<file path="config.mk">
export PLATFORM = ihp-sg13g2
export DESIGN_NAME = dac_update_scheduler
export DESIGN_NICKNAME = d
export VERILOG_FILES = /design/src/rtl/dac_update_scheduler_pkg.sv /design/src/rtl/dac_update_scheduler_rr_arbiter2.sv /design/src/rtl/dac_update_scheduler.sv
export SDC_FILE = /design/constraint.sdc
export NUM_CORES = 1
export LEC_CHECK = 0
export ABC_AREA = 1
export BUFFER_PORTS_ARGS = -buffer_cell sg13g2_buf_4
export CAP_MARGIN = 10
export CORE_UTILIZATION = 55
export DETAILED_ROUTE_END_ITERATION = 10
export PLACE_DENSITY_LB_ADDON = 0.25
export SYNTH_ARGS = -nofsm -noshare
export SYNTH_HDL_FRONTEND = slang
export SYNTH_SLANG_ARGS = --single-unit
</file>
<file path="constraint.sdc">
create_clock -name clk -period 1.7 [get_ports clk]
set_input_delay 0.17 -clock clk [delete_from_list [all_inputs] [get_ports clk]]
set_output_delay 0.17 -clock clk [all_outputs]
set_load 0.005 [all_outputs]
</file>
<file path="src/rtl/dac_update_scheduler_pkg.sv">
// rtl/dac_update_scheduler_pkg.sv - shared constants and FSM state type for the DAC update scheduler
//
// Purpose: code width, channel selectors, the driver's minimum frame length
// and the scheduler FSM state encoding, shared by the top and its arbiter.
package dac_update_scheduler_pkg;

    localparam int DAC_CODE_W       = 12;
    localparam logic CHAN_A         = 1'b0;
    localparam logic CHAN_B         = 1'b1;
    // 42 serial bit-times of 16 clocks each for one A+B frame.
    localparam int DRIVER_MIN_FRAME = 42 * 16;

    typedef enum logic [1:0] {
        IDLE   = 2'd0,
        LAUNCH = 2'd1,
        FRAME  = 2'd2,
        GAP    = 2'd3
    } state_t;

endpackage

</file>
<file path="src/rtl/dac_update_scheduler_rr_arbiter2.sv">
// rtl/dac_update_scheduler_rr_arbiter2.sv - two-input round-robin grant
//
// Purpose: grants at most one of two requesters per cycle. A lone requester
// always wins; on a tie the requester that did not win the previous tie is
// granted. Grants are combinational and held low during reset.
// Ports:
//   i_clk, i_rst           clock, synchronous active-high reset
//   i_valid0, i_valid1     request lines
//   o_grant0, o_grant1     one-hot (or zero) grant, same cycle as request
module rr_arbiter2 (
    input  logic i_clk,
    input  logic i_rst,
    input  logic i_valid0,
    input  logic i_valid1,
    output logic o_grant0,
    output logic o_grant1
);
    import dac_update_scheduler_pkg::*;

    // 1 means requester 1 won the last tie, so requester 0 wins the next one.
    logic r_rr_last;
    logic w_tie;

    assign w_tie    = i_valid0 & i_valid1;
    assign o_grant0 = ~i_rst & i_valid0 & (~i_valid1 | r_rr_last);
    assign o_grant1 = ~i_rst & i_valid1 & (~i_valid0 | ~r_rr_last);

    always_ff @(posedge i_clk) begin
        if (i_rst) begin
            r_rr_last <= 1'b1;
        end else if (w_tie) begin
            r_rr_last <= o_grant1;
        end
    end

endmodule

</file>
<file path="src/rtl/dac_update_scheduler.sv">
// rtl/dac_update_scheduler.sv - shares the dual-channel serial DAC driver between two writers
//
// Purpose: keeps A/B shadow codes, coalesces writes into the fewest frames,
// and launches the driver with a one-cycle en pulse, timing each frame
// itself because the driver has no busy output.
// Ports:
//   clk, rst                         clock, synchronous active-high reset
//   req0_valid/chan/data, req0_ready host write port (chan 0 = A, 1 = B)
//   req1_valid/chan/data, req1_ready ramp-engine write port
//   force_update                     re-send shadows even when not dirty
//   dac_en                           launch pulse to the driver
//   dac_a_data, dac_b_data           frame codes, held for the whole frame
//   busy                             high from launch to end of gap
//   frames_done                      wrapping completed-frame counter
module dac_update_scheduler
    import dac_update_scheduler_pkg::*;
#(
    parameter int FRAME_CYCLES = 700,
    parameter int GAP_CYCLES   = 4,
    parameter int CNT_W        = 16
) (
    input  logic                  clk,
    input  logic                  rst,
    input  logic                  req0_valid,
    input  logic                  req0_chan,
    input  logic [DAC_CODE_W-1:0] req0_data,
    output logic                  req0_ready,
    input  logic                  req1_valid,
    input  logic                  req1_chan,
    input  logic [DAC_CODE_W-1:0] req1_data,
    output logic                  req1_ready,
    input  logic                  force_update,
    output logic                  dac_en,
    output logic [DAC_CODE_W-1:0] dac_a_data,
    output logic [DAC_CODE_W-1:0] dac_b_data,
    output logic                  busy,
    output logic [CNT_W-1:0]      frames_done
);

    localparam int TIMER_MAX = (FRAME_CYCLES > GAP_CYCLES) ? FRAME_CYCLES : GAP_CYCLES;
    localparam int TIMER_W   = $clog2(TIMER_MAX + 1);
    localparam logic [TIMER_W-1:0] FRAME_LOAD = TIMER_W'(FRAME_CYCLES - 1);
    localparam logic [TIMER_W-1:0] GAP_LOAD   = (GAP_CYCLES > 0) ? TIMER_W'(GAP_CYCLES - 1) : '0;

    state_t                r_state;
    state_t                w_state_nxt;
    logic [TIMER_W-1:0]    r_timer;
    logic [DAC_CODE_W-1:0] r_shadow_a;
    logic [DAC_CODE_W-1:0] r_shadow_b;
    logic                  r_dirty;
    logic                  r_force_pend;
    logic                  w_snapshot;
    logic                  w_frame_end;
    logic                  w_wr_en;
    logic                  w_wr_chan;
    logic [DAC_CODE_W-1:0] w_wr_data;

    rr_arbiter2 u_arb (
        .i_clk    (clk),
        .i_rst    (rst),
        .i_valid0 (req0_valid),
        .i_valid1 (req1_valid),
        .o_grant0 (req0_ready),
        .o_grant1 (req1_ready)
    );

    assign w_wr_en   = req0_ready | req1_ready;
    assign w_wr_chan = req0_ready ? req0_chan : req1_chan;
    assign w_wr_data = req0_ready ? req0_data : req1_data;

    assign dac_en = (r_state == LAUNCH);
    assign busy   = (r_state != IDLE);

    always_comb begin
        w_state_nxt = r_state;
        w_snapshot  = 1'b0;
        w_frame_end = 1'b0;
        case (r_state)
            IDLE: begin
                if (r_dirty | r_force_pend) begin
                    w_snapshot  = 1'b1;
                    w_state_nxt = LAUNCH;
                end
            end
            LAUNCH: w_state_nxt = FRAME;
            FRAME: begin
                if (r_timer == '0) begin
                    w_frame_end = 1'b1;
                    if (GAP_CYCLES > 0) w_state_nxt = GAP;
                    else                w_state_nxt = IDLE;
                end
            end
            GAP: begin
                if (r_timer == '0) w_state_nxt = IDLE;
            end
            default: w_state_nxt = IDLE;
        endcase
    end

    always_ff @(posedge clk) begin
        if (rst) begin
            r_state <= IDLE;
        end else begin
            r_state <= w_state_nxt;
        end
    end

    always_ff @(posedge clk) begin
        if (rst) begin
            r_timer      <= '0;
            r_shadow_a   <= '0;
            r_shadow_b   <= '0;
            r_dirty      <= 1'b0;
            r_force_pend <= 1'b0;
            dac_a_data   <= '0;
            dac_b_data   <= '0;
            frames_done  <= '0;
        end else begin
            if (w_wr_en) begin
                if (w_wr_chan == CHAN_B) r_shadow_b <= w_wr_data;
                else                     r_shadow_a <= w_wr_data;
            end
            // A set in the snapshot cycle wins, so a write racing the
            // snapshot still gets its own frame.
            if (w_wr_en)         r_dirty <= 1'b1;
            else if (w_snapshot) r_dirty <= 1'b0;
            if (force_update)    r_force_pend <= 1'b1;
            else if (w_snapshot) r_force_pend <= 1'b0;

            if (w_snapshot) begin
                dac_a_data <= r_shadow_a;
                dac_b_data <= r_shadow_b;
            end

            case (r_state)
                LAUNCH: r_timer <= FRAME_LOAD;
                FRAME: begin
                    if (r_timer == '0) r_timer <= GAP_LOAD;
                    else               r_timer <= r_timer - TIMER_W'(1);
                end
                GAP: begin
                    if (r_timer != '0) r_timer <= r_timer - TIMER_W'(1);
                end
                default: r_timer <= r_timer;
            endcase

            if (w_frame_end) frames_done <= frames_done + CNT_W'(1);
        end
    end

    // A shorter frame would relaunch the driver before it has finished.
    always_ff @(posedge clk) begin
        assert (FRAME_CYCLES >= DRIVER_MIN_FRAME)
            else $error("FRAME_CYCLES %0d below driver minimum %0d", FRAME_CYCLES, DRIVER_MIN_FRAME);
    end

endmodule

</file>
### Yosys cells after proc, flatten, opt, wreduce, memory -nomap -nowiden

Index checks and enable logic that the tools add are counted.
Widths: inputs -> output; s select.

| word-level totals | value |
|---|---|
| register bits | 79 |
| bits of input ports | 31 |
| output and inout bits | 44 |
| word-level logic and storage cells | 60 |

| cells by class | value |
|---|---|
| add/sub/neg operators | 2 |
| equality and inequality tests | 7 |
| mux-type cells | 16 |
| bitwise operators | 14 |
| reduce and logical (&&, ||, !) cells | 11 |

Operators with widths:

| cell | number |
|---|---|
| $pmux 10 s3 | 1 |
| $mux 10 | 2 |
| $add 16x1->16 const B | 1 |
| $mux 12 | 1 |
| $logic_not 10->1 | 1 |
| $reduce_bool 10->1 | 1 |
| $sub 10x1->10 const B | 1 |
| $mux 1 | 8 |
| $ne 2x2->1 const B | 4 |
| $pmux 2 s4 | 1 |
| $mux 2 | 3 |
| $reduce_and 2->1 | 3 |
| $reduce_bool 2->1 | 3 |
| $and 1x1->1 | 5 |
| $not 1->1 | 5 |
| $eq 2x2->1 const B | 2 |
| $or 1x1->1 | 4 |
| $reduce_and 3->1 | 1 |
| $reduce_bool 3->1 | 1 |
| $eq 2x1->1 const B | 1 |
| $logic_not 2->1 | 1 |

### Logic depth before layout (Yosys ltp)

Gate-level depths: netlist of run 1.

| logic depth | value |
|---|---|
| depth in word-level cells | 6 |
| mapped depth | 13 |
| gate-level depth less buffers | 13 |

### By module

A second synthesis of run 1 with hierarchy kept.

| second synthesis, totals | value |
|---|---|
| cell total of the unflattened synthesis | 415 |
| area, all modules | 6,802.2 µm² |

By module, submodules not included:

| module | times used | cells an instance | area an instance (µm²) | seq. area each (µm²) |
|---|---|---|---|---|
| dac_update_scheduler | 1 | 400 | 6,626.2 | 3,821.1 |
| rr_arbiter2 | 1 | 15 | 176.0 | 49.0 |

### Worst setup path before layout of run 1

OpenSTA, ideal clock, no wires.

| path | value |
|---|---|
| path type | register to register |
| start | register r_timer[0] |
| end | register frames_done[11] |
| library setup time | 0.125 ns |
| arrival time | 1.183 ns |
| required time | 1.575 ns |
| setup slack | 0.392 ns |
| stages on the path, launching flop included | 13 |
| path buffers | 1 |
| cells stage by stage | dfrbpq_1 -> nor2_2 -> nand3_1 -> nor2_2 -> nand2b_2 -> nor2_2 -> nand2b_2 -> nor3_2 -> nand2_2 -> buf_4 -> nor3_2 -> and2_1 -> nor3_2 |

| between the ends | value |
|---|---|
| longest elaborated chain between the ends | 3 |

Ends and longest elaborated chain:

| what | line | text |
|---|---|---|
| from (decl) | dac_update_scheduler.sv:47 | `logic [TIMER_W-1:0] r_timer;` |
| from (signal assigned) | dac_update_scheduler.sv:139 | `else r_timer <= r_timer - TIMER_W'(1);` |
| from (signal assigned) | dac_update_scheduler.sv:142 | `if (r_timer != '0) r_timer <= r_timer - TIMER_W'(1);` |
| from (signal assigned) | dac_update_scheduler.sv:144 | `default: r_timer <= r_timer;` |
| $logic_not 10->1 | dac_update_scheduler.sv:87 | `if (r_timer == '0) begin` |
| $mux 1 | dac_update_scheduler.sv:87 |  |
| $mux 1 | dac_update_scheduler.sv:78 | `case (r_state)` |
| to (signal assigned) | dac_update_scheduler.sv:147 | `if (w_frame_end) frames_done <= frames_done + CNT_W'(1);` |
| to (decl) | dac_update_scheduler.sv:37 | `output logic [CNT_W-1:0] frames_done` |

Every way passes these cells.
A chain may end at the register's enable or synchronous reset.

### Worst setup path after layout of run 1

| path | value |
|---|---|
| start | register r_timer[1] |
| end | register frames_done[1] |

The elaborated chain is that of the path after synthesis.

==> impl_summary.txt, run 1 <==
----------------------------------------------------
[Outcome]
  Run status ... finished, violations left
  Violated checks ... max-fanout violations

[Pwr]
  Power per cell area ... 501 mW/mm²
  Worst IR Drop VDD ... 0.00969 V
  Leakage power summed over all cells ... 258 nW

[Placed design]
  GPL Wtd Cong ... 0.488
  Total placed instance area ... 0.00868 mm²
  HPWL after detailed placement ... 10100 µm
  Port-buffer cells ... 74

[Critical path]
  Startpoint kind of the worst setup timing path ... register
  Max Fanout on Critical Path ... 7
  Crit path required time ... 1.89 ns
  Category of the worst setup path capture point ... register
  Startpoint of the worst-slack reg-to-reg timing path ... r_timer[1]
  Path type of the worst setup path ... register to register
  Arrival @ worst endpoint ... 1.76 ns
  Worst reg2reg endpoint ... frames_done[1]
  Reg2Reg Depth ... 12
  Register-to-register setup slack ... 0.13 ns

[Yosys]
  Cell variety after synth ... 28
  Number of warning messages in the yosys log ... 1
  Combinational family with the most area after synthesis ... compound AO/OA/AOI/OAI gates
  Flops & latches, synth ... 79
  Average size of a mapped cell ... 15.7 µm²
  Syn Std Cell Area ... 0.00695 mm²
  Sequential cell area fraction in the yosys report ... 0.557
  Area share of and/or/nand/nor cells after synthesis ... 0.149
  Synthesized instance count ... 444
  Post-synthesis xor/xnor area fraction ... 0.0125
  Compound-cell area share of the yosys netlist ... 0.161
  Multiplexer fraction of the synthesized cell area ... 0.0313

[Timing]
  Fmax ... 639 MHz
  Period minus WS final ... 1.57 ns
  Max-fanout violation count ... 1
  Largest clock skew in the final design ... 0.00348 ns
  Number of failing hold endpoints at the final stage ... 0
  Final sum of negative setup slack ... 0 ns
  Final setup vio count ... 0
  Slew of the pin with the lowest slew margin ... 0.211 ns
  Pins over their slew limit ... 0
  Unrepaired setup endpoints after global routing ... false
  Final Cycle Share ... 0.921
  Relative slew slack ... 0.916

[Routing]
  DRC violations left ... 0
  Post-Route WL ... 12600 µm
  Final ANT Viol Nets ... 0
  Avg Vias per Cell ... 5.23
  Iteration-0 DRC count of the detailed router ... 198
  Total via count after detailed routing ... 3297
  Detailed-route wire length per cell ... 19.9 µm
  First-pass iteration count of the detailed router ... 4

[Cells and area]
  Net count of the finished layout ... 663
  Antenna diode count ... 0
  Share of final-layout standard cells stronger than drive strength 1 ... 0.174
  Signed area change from the synthesized netlist to the final layout ... 31.4%
  Fillcell total ... 528
  Area of all placed cells without fillers ... 0.00913 mm²

[Flow run]
  Max-cap violations ... 0

[Global routing]
  Pin count of the biggest net entering global routing ... 17
  Wire length of the first global-routing pass ... 19900 µm
  Total global-route track usage ... 0.0803
  Initial antenna violation count ... 0
  Overflow left after global routing ... 0
  Via count of the first global-routing pass ... 3250

[Clock network]
  Number of buffers created by CTS ... 17
  Clock latency at the later pin of the worst-skew pair ... 0.33 ns
  Clock-pin slew reported for the worst setup and hold paths after clock tree synthesis ... 0.03 ns
  Clock tree from TritonCTS ... built
  H-tree lvl count ... 4
  Largest buffer count on any clock path ... 2
  Cell chosen for the clock root ... sg13g2_buf_4
  Number of clock sinks ... 79

[Floorplan]
  Placeable Area ... 0.0123 mm²
  Effective utilization at floorplan ... 0.567
  Die width ... 147 µm
  Die Outline Area ... 0.0217 mm²
  Inserted tap cell count ... 0
  Std-Cell Rows ... 29
  Boundary Pins ... 75
  Die boundary height ... 147 µm

[Worst hold path]
  Cell depth of the worst hold path ... 3
  Endpoint, Worst Hold ... u_arb.r_rr_last
  Path category of the worst min-delay check ... input port to register
  Startpoint of the worst hold path ... req1_valid

----------------------------------------------------
-- Yosys cell counts --
cell	instances	share of area
sg13g2_or2_1	1	0.0013
sg13g2_nand2b_2	2	0.0042
sg13g2_nor3_1	12	0.016
sg13g2_nor2_2	5	0.0078
sg13g2_a21oi_1	67	0.087
sg13g2_inv_1	78	0.061
sg13g2_nor2b_2	1	0.0018
sg13g2_nand3_1	16	0.021
sg13g2_buf_1	20	0.021
sg13g2_dfrbpq_1	79	0.56
sg13g2_buf_4	1	0.0021
sg13g2_nand3b_1	1	0.0018
sg13g2_a221oi_1	1	0.0021
sg13g2_buf_2	1	0.0013
sg13g2_nor3_2	4	0.0094
sg13g2_inv_2	2	0.0021
sg13g2_nand2_1	40	0.042
sg13g2_and2_1	3	0.0039
sg13g2_xor2_1	2	0.0042
sg13g2_nand4_1	2	0.0031
sg13g2_o21ai_1	55	0.072
sg13g2_nor2b_1	2	0.0026
sg13g2_xnor2_1	4	0.0084
sg13g2_tiehi	1	0.0010
sg13g2_mux2_1	12	0.031
sg13g2_nand2b_1	2	0.0026
sg13g2_nand2_2	2	0.0031
sg13g2_nor2_1	28	0.029
-- routing by layer --
layer   part of all wire  vias up  wire, µm  track usage
Metal5           0.00032        -         4            0
Metal4             0.019        2       243            0
Metal3              0.42       60      5260        0.118
Metal2              0.56     1449      7050        0.215
Metal1                 -     1786         -            -
-- final cells by class --
class / instances / area (µm²) / area share
Timing Repair Buffer: 113 / 1380 / 0.151
Clock inverter: 1 / 5.44 / 0.000596
Tie cell: 79 / 573 / 0.0628
Multi-Input combinational cell: 262 / 2470 / 0.271
Sequential cell: 79 / 3870 / 0.424
Clock buffer: 17 / 392 / 0.0429
Inverter: 80 / 439 / 0.0481
-- worst max path at each step --
stage / start / end / slack [ns] / cells past startpoint
floorplan: r_timer[0] / frames_done[11] / 0.39 / 12
global placement: req0_valid / r_shadow_b[2] / 0.25 / 11
detailed placement: req0_valid / r_shadow_b[2] / 0.10 / 12
global route: r_timer[0] / frames_done[1] / 0.005 / 12
CTS: rst / r_shadow_b[2] / 0.08 / 12
finish: r_timer[1] / frames_done[1] / 0.13 / 12
-- cells in the final DEF, fill, tap and decap left out, types with 3 or more instances in the layout --
cell type and instances:
sg13g2_nor2_2 5, sg13g2_a21oi_1 67, sg13g2_tiehi 79, sg13g2_nor3_1 11
sg13g2_nand2_1 39, sg13g2_nor2_1 28, sg13g2_mux2_1 12, sg13g2_nand2_2 3
sg13g2_o21ai_1 55, sg13g2_xnor2_1 4, sg13g2_inv_1 79, sg13g2_and2_1 3
sg13g2_dfrbpq_1 79, sg13g2_buf_1 36, sg13g2_nor3_2 5, sg13g2_buf_4 75
sg13g2_nand3_1 16, sg13g2_buf_8 16
-- state kept, by name, indices dropped and copies added (netlist names) --
register	count
r_dirty	1
r_shadow_a	12
dac_b_data	12
r_force_pend	1
frames_done	16
u_arb.r_rr_last	1
dac_a_data	12
r_timer	10
r_state	2
r_shadow_b	12
-- through the flow --
| step | setup slack, ns | std cells | hold WS [ns] | power (W) | util |
|---|---|---|---|---|---|
| after floorplan | 0.392 | 522 | 0.265 | 0.00315 | - |
| after global routing | 0.00530 | 631 | 0.0540 | 0.00475 | 0.745 |
| after global placement | 0.251 | 609 | 0.277 | 0.00339 | 0.708 |
| final | 0.134 | 631 | 0.0668 | 0.00457 | 0.745 |
| after CTS | 0.0823 | 630 | 0.0567 | 0.00459 | 0.743 |
| after detailed placement | 0.102 | 610 | 0.281 | 0.00341 | 0.708 |
-- what timing repair did --
| item | 4_1_cts | 5_1_grt |
|---|---|---|
| setup buffers | 0 | 1 |
| gates resized for setup | 0 | 2 |
| setup endpoints to repair | 0 | 7 |
| endpoints found under the hold margin | 2 | 0 |
| hold buffers | 2 | 0 |
-- critical path: stages (launching register included) --
cell and delay, ns:
sg13g2_dfrbpq_1 0.20, sg13g2_nor2_2 0.11, sg13g2_nand3_1 0.16, sg13g2_nor2_2 0.08, sg13g2_nand2b_2 0.08, sg13g2_nor2_2 0.08
sg13g2_nand2b_2 0.09, sg13g2_nor3_2 0.14, sg13g2_nand2_2 0.07, sg13g2_buf_1 0.15, sg13g2_nor2b_1 0.10, sg13g2_nor2_1 0.05
sg13g2_nor3_1 0.11
-- power breakdown --
part	switching [W]	total, W	internal [W]
Combinational	0.000320	0.000587	0.000266
Sequential	0.0000729	0.00281	0.00274
Clock	0.000465	0.00118	0.000710
Total	0.000858	0.00457	0.00372
-- kinds of logic (layout without fill, tap and decap cells) --
group / after synthesis / count (layout)
flops: 79 / 79
simple gates: 121 / 121
buf+inv: 102 / 211
mux: 12 / 12
xor+xnor: 6 / 6
other cells: 1 / 79
compound gates: 123 / 123
Power figures use the tool's default switching activity.
==> run 2: changes to the inputs <==
--- a/config.mk
+++ b/config.mk
@@ -6,8 +6,9 @@
 export NUM_CORES = 1
 export LEC_CHECK = 0
 export ABC_AREA = 1
-export BUFFER_PORTS_ARGS = -buffer_cell sg13g2_buf_4
+export BUFFER_PORTS_ARGS = -buffer_cell sg13g2_buf_2
 export CAP_MARGIN = 10
+export CORE_MARGIN = 20
 export CORE_UTILIZATION = 55
 export DETAILED_ROUTE_END_ITERATION = 10
 export PLACE_DENSITY_LB_ADDON = 0.25
==> run 2 against run 1 <==
The run still ends with max-fanout violations unresolved; critical path depth unchanged; combinational power decreased by 9.5%; sequential cell count stayed put; clock skew shrank 0.0012 ns; first-iteration DRC count decreased by 2.5%; maximum frequency is 0.53% higher; cell area fell by 4.8%; sequential power is essentially flat; global-route usage fell by 0.42 points; sequential share of layout area grew 2.2 points; die area is 6.9% higher.
==> impl_summary.txt, run 2 (synthesis gave the netlist of run 1 again) <==
----------------------------------------------------
[Global routing]
  Total global-route track usage ... 0.0761
  GR Layer Usage Metal2 ... 0.199
  Overflow left after global routing ... 0
  Metal3 track demand over resource in global routing ... 0.115
  Wire length of the first global-routing pass ... 20200 µm
  Via count of the first global-routing pass ... 3302
  Grt Metal4 use ... 0
  Pin count of the biggest net entering global routing ... 17
  Initial antenna violation count ... 0
  Global-route layer with the greatest usage ... Metal2

[Timing]
  Final Cycle Share ... 0.916
  Unrepaired setup endpoints after global routing ... false
  Largest clock skew in the final design ... 0.00229 ns
  Final worst-path setup slack ... 0.142 ns
  Pins over their slew limit ... 0
  Fmax ... 642 MHz
  Period minus WS final ... 1.56 ns
  Number of failing hold endpoints at the final stage ... 0
  Final sum of negative setup slack ... 0 ns
  Slew of the pin with the lowest slew margin ... 0.282 ns
  Relative slew slack ... 0.888
  Final setup vio count ... 0
  Max-fanout violation count ... 1

[Critical path]
  Reg2Reg Depth ... 12
  Max Fanout on Critical Path ... 7
  Startpoint kind of the worst setup timing path ... register
  Register-to-register setup slack ... 0.14 ns
  Startpoint of the worst-slack reg-to-reg timing path ... r_timer[0]
  Path type of the worst setup path ... register to register
  Category of the worst setup path capture point ... register
  Worst reg2reg endpoint ... frames_done[11]
  Crit path required time ... 1.92 ns
  Arrival @ worst endpoint ... 1.77 ns

[Cells and area]
  Top library cells by usage in the layout, fill and taps aside ... sg13g2_inv_1, sg13g2_dfrbpq_1, sg13g2_tiehi
  Utilization after layout ... 0.709
  Largest register FFs ... 16
  Area of all placed cells without fillers ... 0.00869 mm²
  Signed area change from the synthesized netlist to the final layout ... 25.0%
  Reg with most FFs ... frames_done
  Net count of the finished layout ... 659
  Share of final-layout standard cells stronger than drive strength 1 ... 0.175
  Antenna diode count ... 0
  Number of standard cells in the layout, taps in and fillers out ... 627

[Placed design]
  GPL Wtd Cong ... 0.582
  Port-buffer cells ... 74
  Worst setup timing slack at the placement stage ... 0.139 ns
  HPWL after detailed placement ... 10300 µm
  Count of placed standard cells including taps ... 607
  Total placed instance area ... 0.00827 mm²

[Floorplan]
  Std-Cell Rows ... 29
  Die width ... 152 µm
  Effective utilization at floorplan ... 0.567
  Inserted tap cell count ... 0
  Die boundary height ... 152 µm
  Placeable Area ... 0.0123 mm²
  Die Outline Area ... 0.0232 mm²
  Boundary Pins ... 75

[Clock network]
  H-tree lvl count ... 4
  Number of clock sinks ... 79
  Number of buffers created by CTS ... 17
  Largest buffer count on any clock path ... 2
  Clock latency at the later pin of the worst-skew pair ... 0.33 ns
  Clock tree from TritonCTS ... built
  Cell chosen for the clock root ... sg13g2_buf_4
  Clock-pin slew reported for the worst setup and hold paths after clock tree synthesis ... 0.03 ns

[Worst hold path]
  Cell depth of the worst hold path ... 3
  Startpoint of the worst hold path ... req0_valid
  Path category of the worst min-delay check ... input port to register
  Endpoint, Worst Hold ... u_arb.r_rr_last

[Pwr]
  Power per cell area ... 519 mW/mm²
  Leakage power summed over all cells ... 267 nW
  Worst IR Drop VDD ... 0.00788 V

[Flow run]
  Max-cap violations ... 0

[Outcome]
  Run status ... finished, violations left
  Violated checks ... max-fanout violations

[Routing]
  Final ANT Viol Nets ... 0
  Total via count after detailed routing ... 3226
  DRC violations left ... 0
  Post-Route WL ... 12500 µm
  First-pass iteration count of the detailed router ... 4
  Iteration-0 DRC count of the detailed router ... 193
  Avg Vias per Cell ... 5.15
  Detailed-route wire length per cell ... 20.0 µm

----------------------------------------------------
## run 2: cell count changes in the layout (fill, tap and decap cells not counted), sizes merged
| cell | before | now |
|---|---|---|
| buf | 128 | 125 |
| dlygate4sd3 | 2 | 1 |
## run 2: worst max-delay path by stage
stage | endpoint | start | cells past startpoint
after floorplan | frames_done[11] | r_timer[0] | 12
after global placement | frames_done[11] | r_timer[0] | 12
after detailed placement | frames_done[11] | r_timer[0] | 12
after CTS | frames_done[11] | r_timer[0] | 12
after global routing | frames_done[1] | r_timer[0] | 12
final | frames_done[11] | r_timer[0] | 12
## run 2: worst max-delay path: stages, from the launching register on
cell and delay, ns:
sg13g2_dfrbpq_1 0.19, sg13g2_nor2_2 0.10, sg13g2_nand3_1 0.15, sg13g2_nor2_2 0.08
sg13g2_nand2b_2 0.08, sg13g2_nor2_2 0.08, sg13g2_nand2b_2 0.09, sg13g2_nor3_2 0.13
sg13g2_nand2_2 0.12, sg13g2_buf_2 0.15, sg13g2_nor3_2 0.11, sg13g2_and2_1 0.12
sg13g2_nor3_2 0.03
## run 2: area by class of cell
class                   instances  area, µm²
repair buffers                109        945
tie cells                      79        573
flip-flops and latches         79       3870
fillers                       588       3570
multi-input cells             262       2460
clock inverters                 1       5.44
clock buffers                  17        392
inverters                      80        439
## run 2: report_power, final
group / switching [W] / internal (W) / total [W]
clock network: 0.000461 / 0.000710 / 0.00117
registers: 0.0000662 / 0.00274 / 0.00280
logic: 0.000319 / 0.000212 / 0.000531
## run 2: timing repair
action | CTS | global route
endpoints found under the hold margin | 1 | 0
setup buffers | 0 | 1
hold buffers | 1 | 0
gates resized for setup | 0 | 1
endpoints found under the setup margin | 0 | 6
## run 2: layer usage
layer / wire length (µm) / vias up
Metal4: 368 / 0
Metal5: 0 / -
Metal1: - / 1787
Metal3: 5420 / 61
Metal2: 6730 / 1378
## run 2: through the flow
stage          power, W  hold slack (ns)
2_1_floorplan   0.00315            0.265
3_3_place_gp    0.00334            0.277
3_5_place_dp    0.00336            0.278
4_1_cts         0.00454           0.0508
5_1_grt         0.00470           0.0517
6_report        0.00451           0.0601
==> run 3: changes to the inputs <==
--- a/config.mk
+++ b/config.mk
@@ -5,8 +5,7 @@
 export SDC_FILE = /design/constraint.sdc
 export NUM_CORES = 1
 export LEC_CHECK = 0
-export ABC_AREA = 1
-export BUFFER_PORTS_ARGS = -buffer_cell sg13g2_buf_2
+export BUFFER_PORTS_ARGS = -buffer_cell sg13g2_buf_4
 export CAP_MARGIN = 10
 export CORE_MARGIN = 20
 export CORE_UTILIZATION = 55
==> run 3 against run 2 <==
Sequential power fell by 2%; clock power about the same; sequential cell count did not move; critical path depth fell by 7; final cell count down 6.1%; via count shrank 1.3%; register-to-register slack better by 0.10 ns; the run still ends with max-fanout violations unresolved; largest cell class unchanged; area after synthesis is 1.0% lower; total power fell by 1.2%; routed wire length grew 3.2%.
==> impl_summary.txt, run 3 <==
----------------------------------------------------
[Outcome]
  Run status ... finished, violations left
  Violated checks ... max-fanout violations

[Clock network]
  Cell chosen for the clock root ... sg13g2_buf_4
  Clock-pin slew reported for the worst setup and hold paths after clock tree synthesis ... 0.03 ns
  H-tree lvl count ... 4
  Number of clock sinks ... 79
  Cts repair resizes ... 0
  Clock tree from TritonCTS ... built
  Clock latency at the later pin of the worst-skew pair ... 0.33 ns
  Largest buffer count on any clock path ... 2
  Number of buffers created by CTS ... 17

[Yosys]
  Sequential cell area fraction in the yosys report ... 0.563
  Cell variety after synth ... 30
  Library cell with the largest summed area after synthesis ... sg13g2_dfrbpq_1
  Dominant register cell in the synthesized netlist ... sg13g2_dfrbpq_1
  Synthesized instance count ... 410
  Average size of a mapped cell ... 16.8 µm²
  Top cells by area, synth ... sg13g2_dfrbpq_1, sg13g2_nor2_1, sg13g2_nand2_1
  Count leader, synth ... sg13g2_dfrbpq_1
  Fraction of synthesized cell area taken by the top area cell type ... 0.563
  Flops & latches, synth ... 79
  Number of warning messages in the yosys log ... 1
  Most numerous cell types in the synthesized netlist ... sg13g2_dfrbpq_1, sg13g2_nor2_1, sg13g2_nand2_1
  Syn Std Cell Area ... 0.00688 mm²

[Floorplan]
  Std-Cell Rows ... 28
  Die width ... 152 µm
  Effective utilization at floorplan ... 0.584
  Die boundary height ... 152 µm
  Placeable Area ... 0.0118 mm²
  Die Outline Area ... 0.0231 mm²
  Inserted tap cell count ... 0
  Boundary Pins ... 75

[Critical path]
  Startpoint kind of the worst setup timing path ... input port
  Delay of the slowest cell on the worst path ... 0.36 ns
  Largest delay contributor family on the critical path ... buffers and inverters
  Reg2Reg Depth ... 6
  Max Fanout on Critical Path ... 8
  Critical Path Start ... rst
  Arrival @ worst endpoint ... 1.28 ns
  Register-to-register setup slack ... 0.25 ns
  Crit path required time ... 1.53 ns
  Category of the worst setup path capture point ... primary output
  CP Capture Point ... req0_ready
  Critical Path, Cell by Cell ... dlygate4sd3_1 -> buf_4 -> nor3_2 -> buf_1 -> buf_4
  Slowest-stage cell, CP ... sg13g2_dlygate4sd3_1
  Buffer and inverter count on the worst path ... 4
  Worst reg2reg endpoint ... frames_done[10]
  Startpoint of the worst-slack reg-to-reg timing path ... r_timer[3]
  Number of logic stages on the critical path including buffering ... 5
  Most used cell, CP ... sg13g2_buf_4
  Path type of the worst setup path ... input port to primary output

[Cells and area]
  Largest register FFs ... 16
  Top library cells by usage in the layout, fill and taps aside ... sg13g2_dfrbpq_1, sg13g2_tiehi, sg13g2_nor2_1
  Antenna diode count ... 0
  Area of all placed cells without fillers ... 0.00900 mm²
  Share of final-layout standard cells stronger than drive strength 1 ... 0.170
  Signed area change from the synthesized netlist to the final layout ... 30.8%
  Utilization after layout ... 0.763
  Net count of the finished layout ... 621
  Reg with most FFs ... frames_done
  Number of standard cells in the layout, taps in and fillers out ... 589

[Global routing]
  Overflow left after global routing ... 0
  Wire length of the first global-routing pass ... 20300 µm
  Initial antenna violation count ... 0
  Pin count of the biggest net entering global routing ... 17
  Total global-route track usage ... 0.0775
  Via count of the first global-routing pass ... 3159

[Timing]
  Pins over their slew limit ... 0
  Final sum of negative setup slack ... 0 ns
  Final Cycle Share ... 0.856
  Max-fanout violation count ... 1
  Number of failing hold endpoints at the final stage ... 0
  Slew of the pin with the lowest slew margin ... 0.414 ns
  Final setup vio count ... 0
  Relative slew slack ... 0.835
  Unrepaired setup endpoints after global routing ... false
  Largest clock skew in the final design ... 0.00536 ns
  Period minus WS final ... 1.45 ns
  Fmax ... 687 MHz

[Placed design]
  GPL Wtd Cong ... 0.601
  Port-buffer cells ... 74
  Count of placed standard cells including taps ... 569
  Total placed instance area ... 0.00857 mm²
  HPWL after detailed placement ... 10500 µm

[Routing]
  DRC violations left ... 0
  First-pass iteration count of the detailed router ... 4
  Avg Vias per Cell ... 5.41
  Final ANT Viol Nets ... 0
  Iteration-0 DRC count of the detailed router ... 178
  Total via count after detailed routing ... 3185
  Detailed-route wire length per cell ... 21.9 µm
  Post-Route WL ... 12900 µm

[Pwr]
  Power per cell area ... 495 mW/mm²
  Worst IR Drop VDD ... 0.0183 V
  Leakage power summed over all cells ... 236 nW
  Pwr Total ... 0.00445 W

[Worst hold path]
  Path category of the worst min-delay check ... input port to register
  Cell depth of the worst hold path ... 3

[Flow run]
  Max-cap violations ... 0

----------------------------------------------------
[run 3: changes by cell type in the layout (fill, tap and decap cells not counted), moves of 9 or more]
cell            previous run  this run
sg13g2_nor3_1             12        36
sg13g2_buf_4               2        75
sg13g2_xnor2_1             4        16
sg13g2_nor2_1             28        77
sg13g2_nand3_1            16         7
sg13g2_inv_1              79        17
sg13g2_buf_2              76         1
sg13g2_nand2_1            40        59
sg13g2_o21ai_1            55         4
sg13g2_a21oi_1            67        39
[run 3: repair_timing]
item	CTS	global route
hold endpoints to repair	2	1
setup buffers	0	0
hold buffers	1	1
[run 3: through the flow]
| stage | worst slack [ns] | hold WS, ns |
|---|---|---|
| 2_1_floorplan | 0.594 | 0.265 |
| 3_3_place_gp | 0.333 | 0.285 |
| 3_5_place_dp | 0.258 | 0.293 |
| 4_1_cts | 0.240 | 0.000351 |
| 5_1_grt | 0.110 | 0.0822 |
| 6_report | 0.245 | 0.0947 |
[run 3: how the worst min path moves through the flow]
| stage | slack, ns | endpoint | start |
|---|---|---|---|
| after floorplan | 0.26 | r_force_pend | force_update |
| after global placement | 0.29 | dac_a_data[10] | r_shadow_a[10] |
| after detailed placement | 0.29 | dac_a_data[5] | r_shadow_a[5] |
| after CTS | 0.0004 | r_force_pend | force_update |
| after global routing | 0.08 | u_arb.r_rr_last | req1_valid |
| final | 0.09 | r_dirty | req0_valid |
[run 3: layout make-up]
class | instances | area (µm²)
clock inverter | 1 | 5.44
tie | 79 | 573
multi-input combinational | 293 | 2760
clock buffer | 17 | 392
sequential | 79 | 3870
fill | 486 | 2790
timing repair buffer | 104 | 1310
inverter | 16 | 87.1
[run 3: worst register-to-register path, delay by kind of cell, from the launching register on]
family        cells  stage delay [ns]
xor+xnor          1             0.13
buf+inv           1             0.18
flops             1             0.21
simple gates      4             0.81
[run 3: kinds of logic after synthesis]
kind of cell,share of synthesized area
other cells,0.00106
compound gates,0.0702
buf+inv,0.0353
xor+xnor,0.0359
simple gates,0.258
flops,0.563
mux,0.0369
[run 3: power breakdown]
| group | total, W | switching [W] | internal (W) |
|---|---|---|---|
| logic | 0.000538 | 0.000305 | 0.000233 |
| clock network | 0.00116 | 0.000453 | 0.000710 |
| registers | 0.00275 | 0.0000646 | 0.00269 |
[run 3: routing by layer]
metal   vias to the layer above  wire (µm)  GRT usage  share of wire
Metal4                        0        349   0.000393          0.027
Metal1                     1704          -          -              -
Metal3                       87       5400      0.113           0.42
Metal2                     1394       7170      0.208           0.55
Metal5                        -          0          0              0
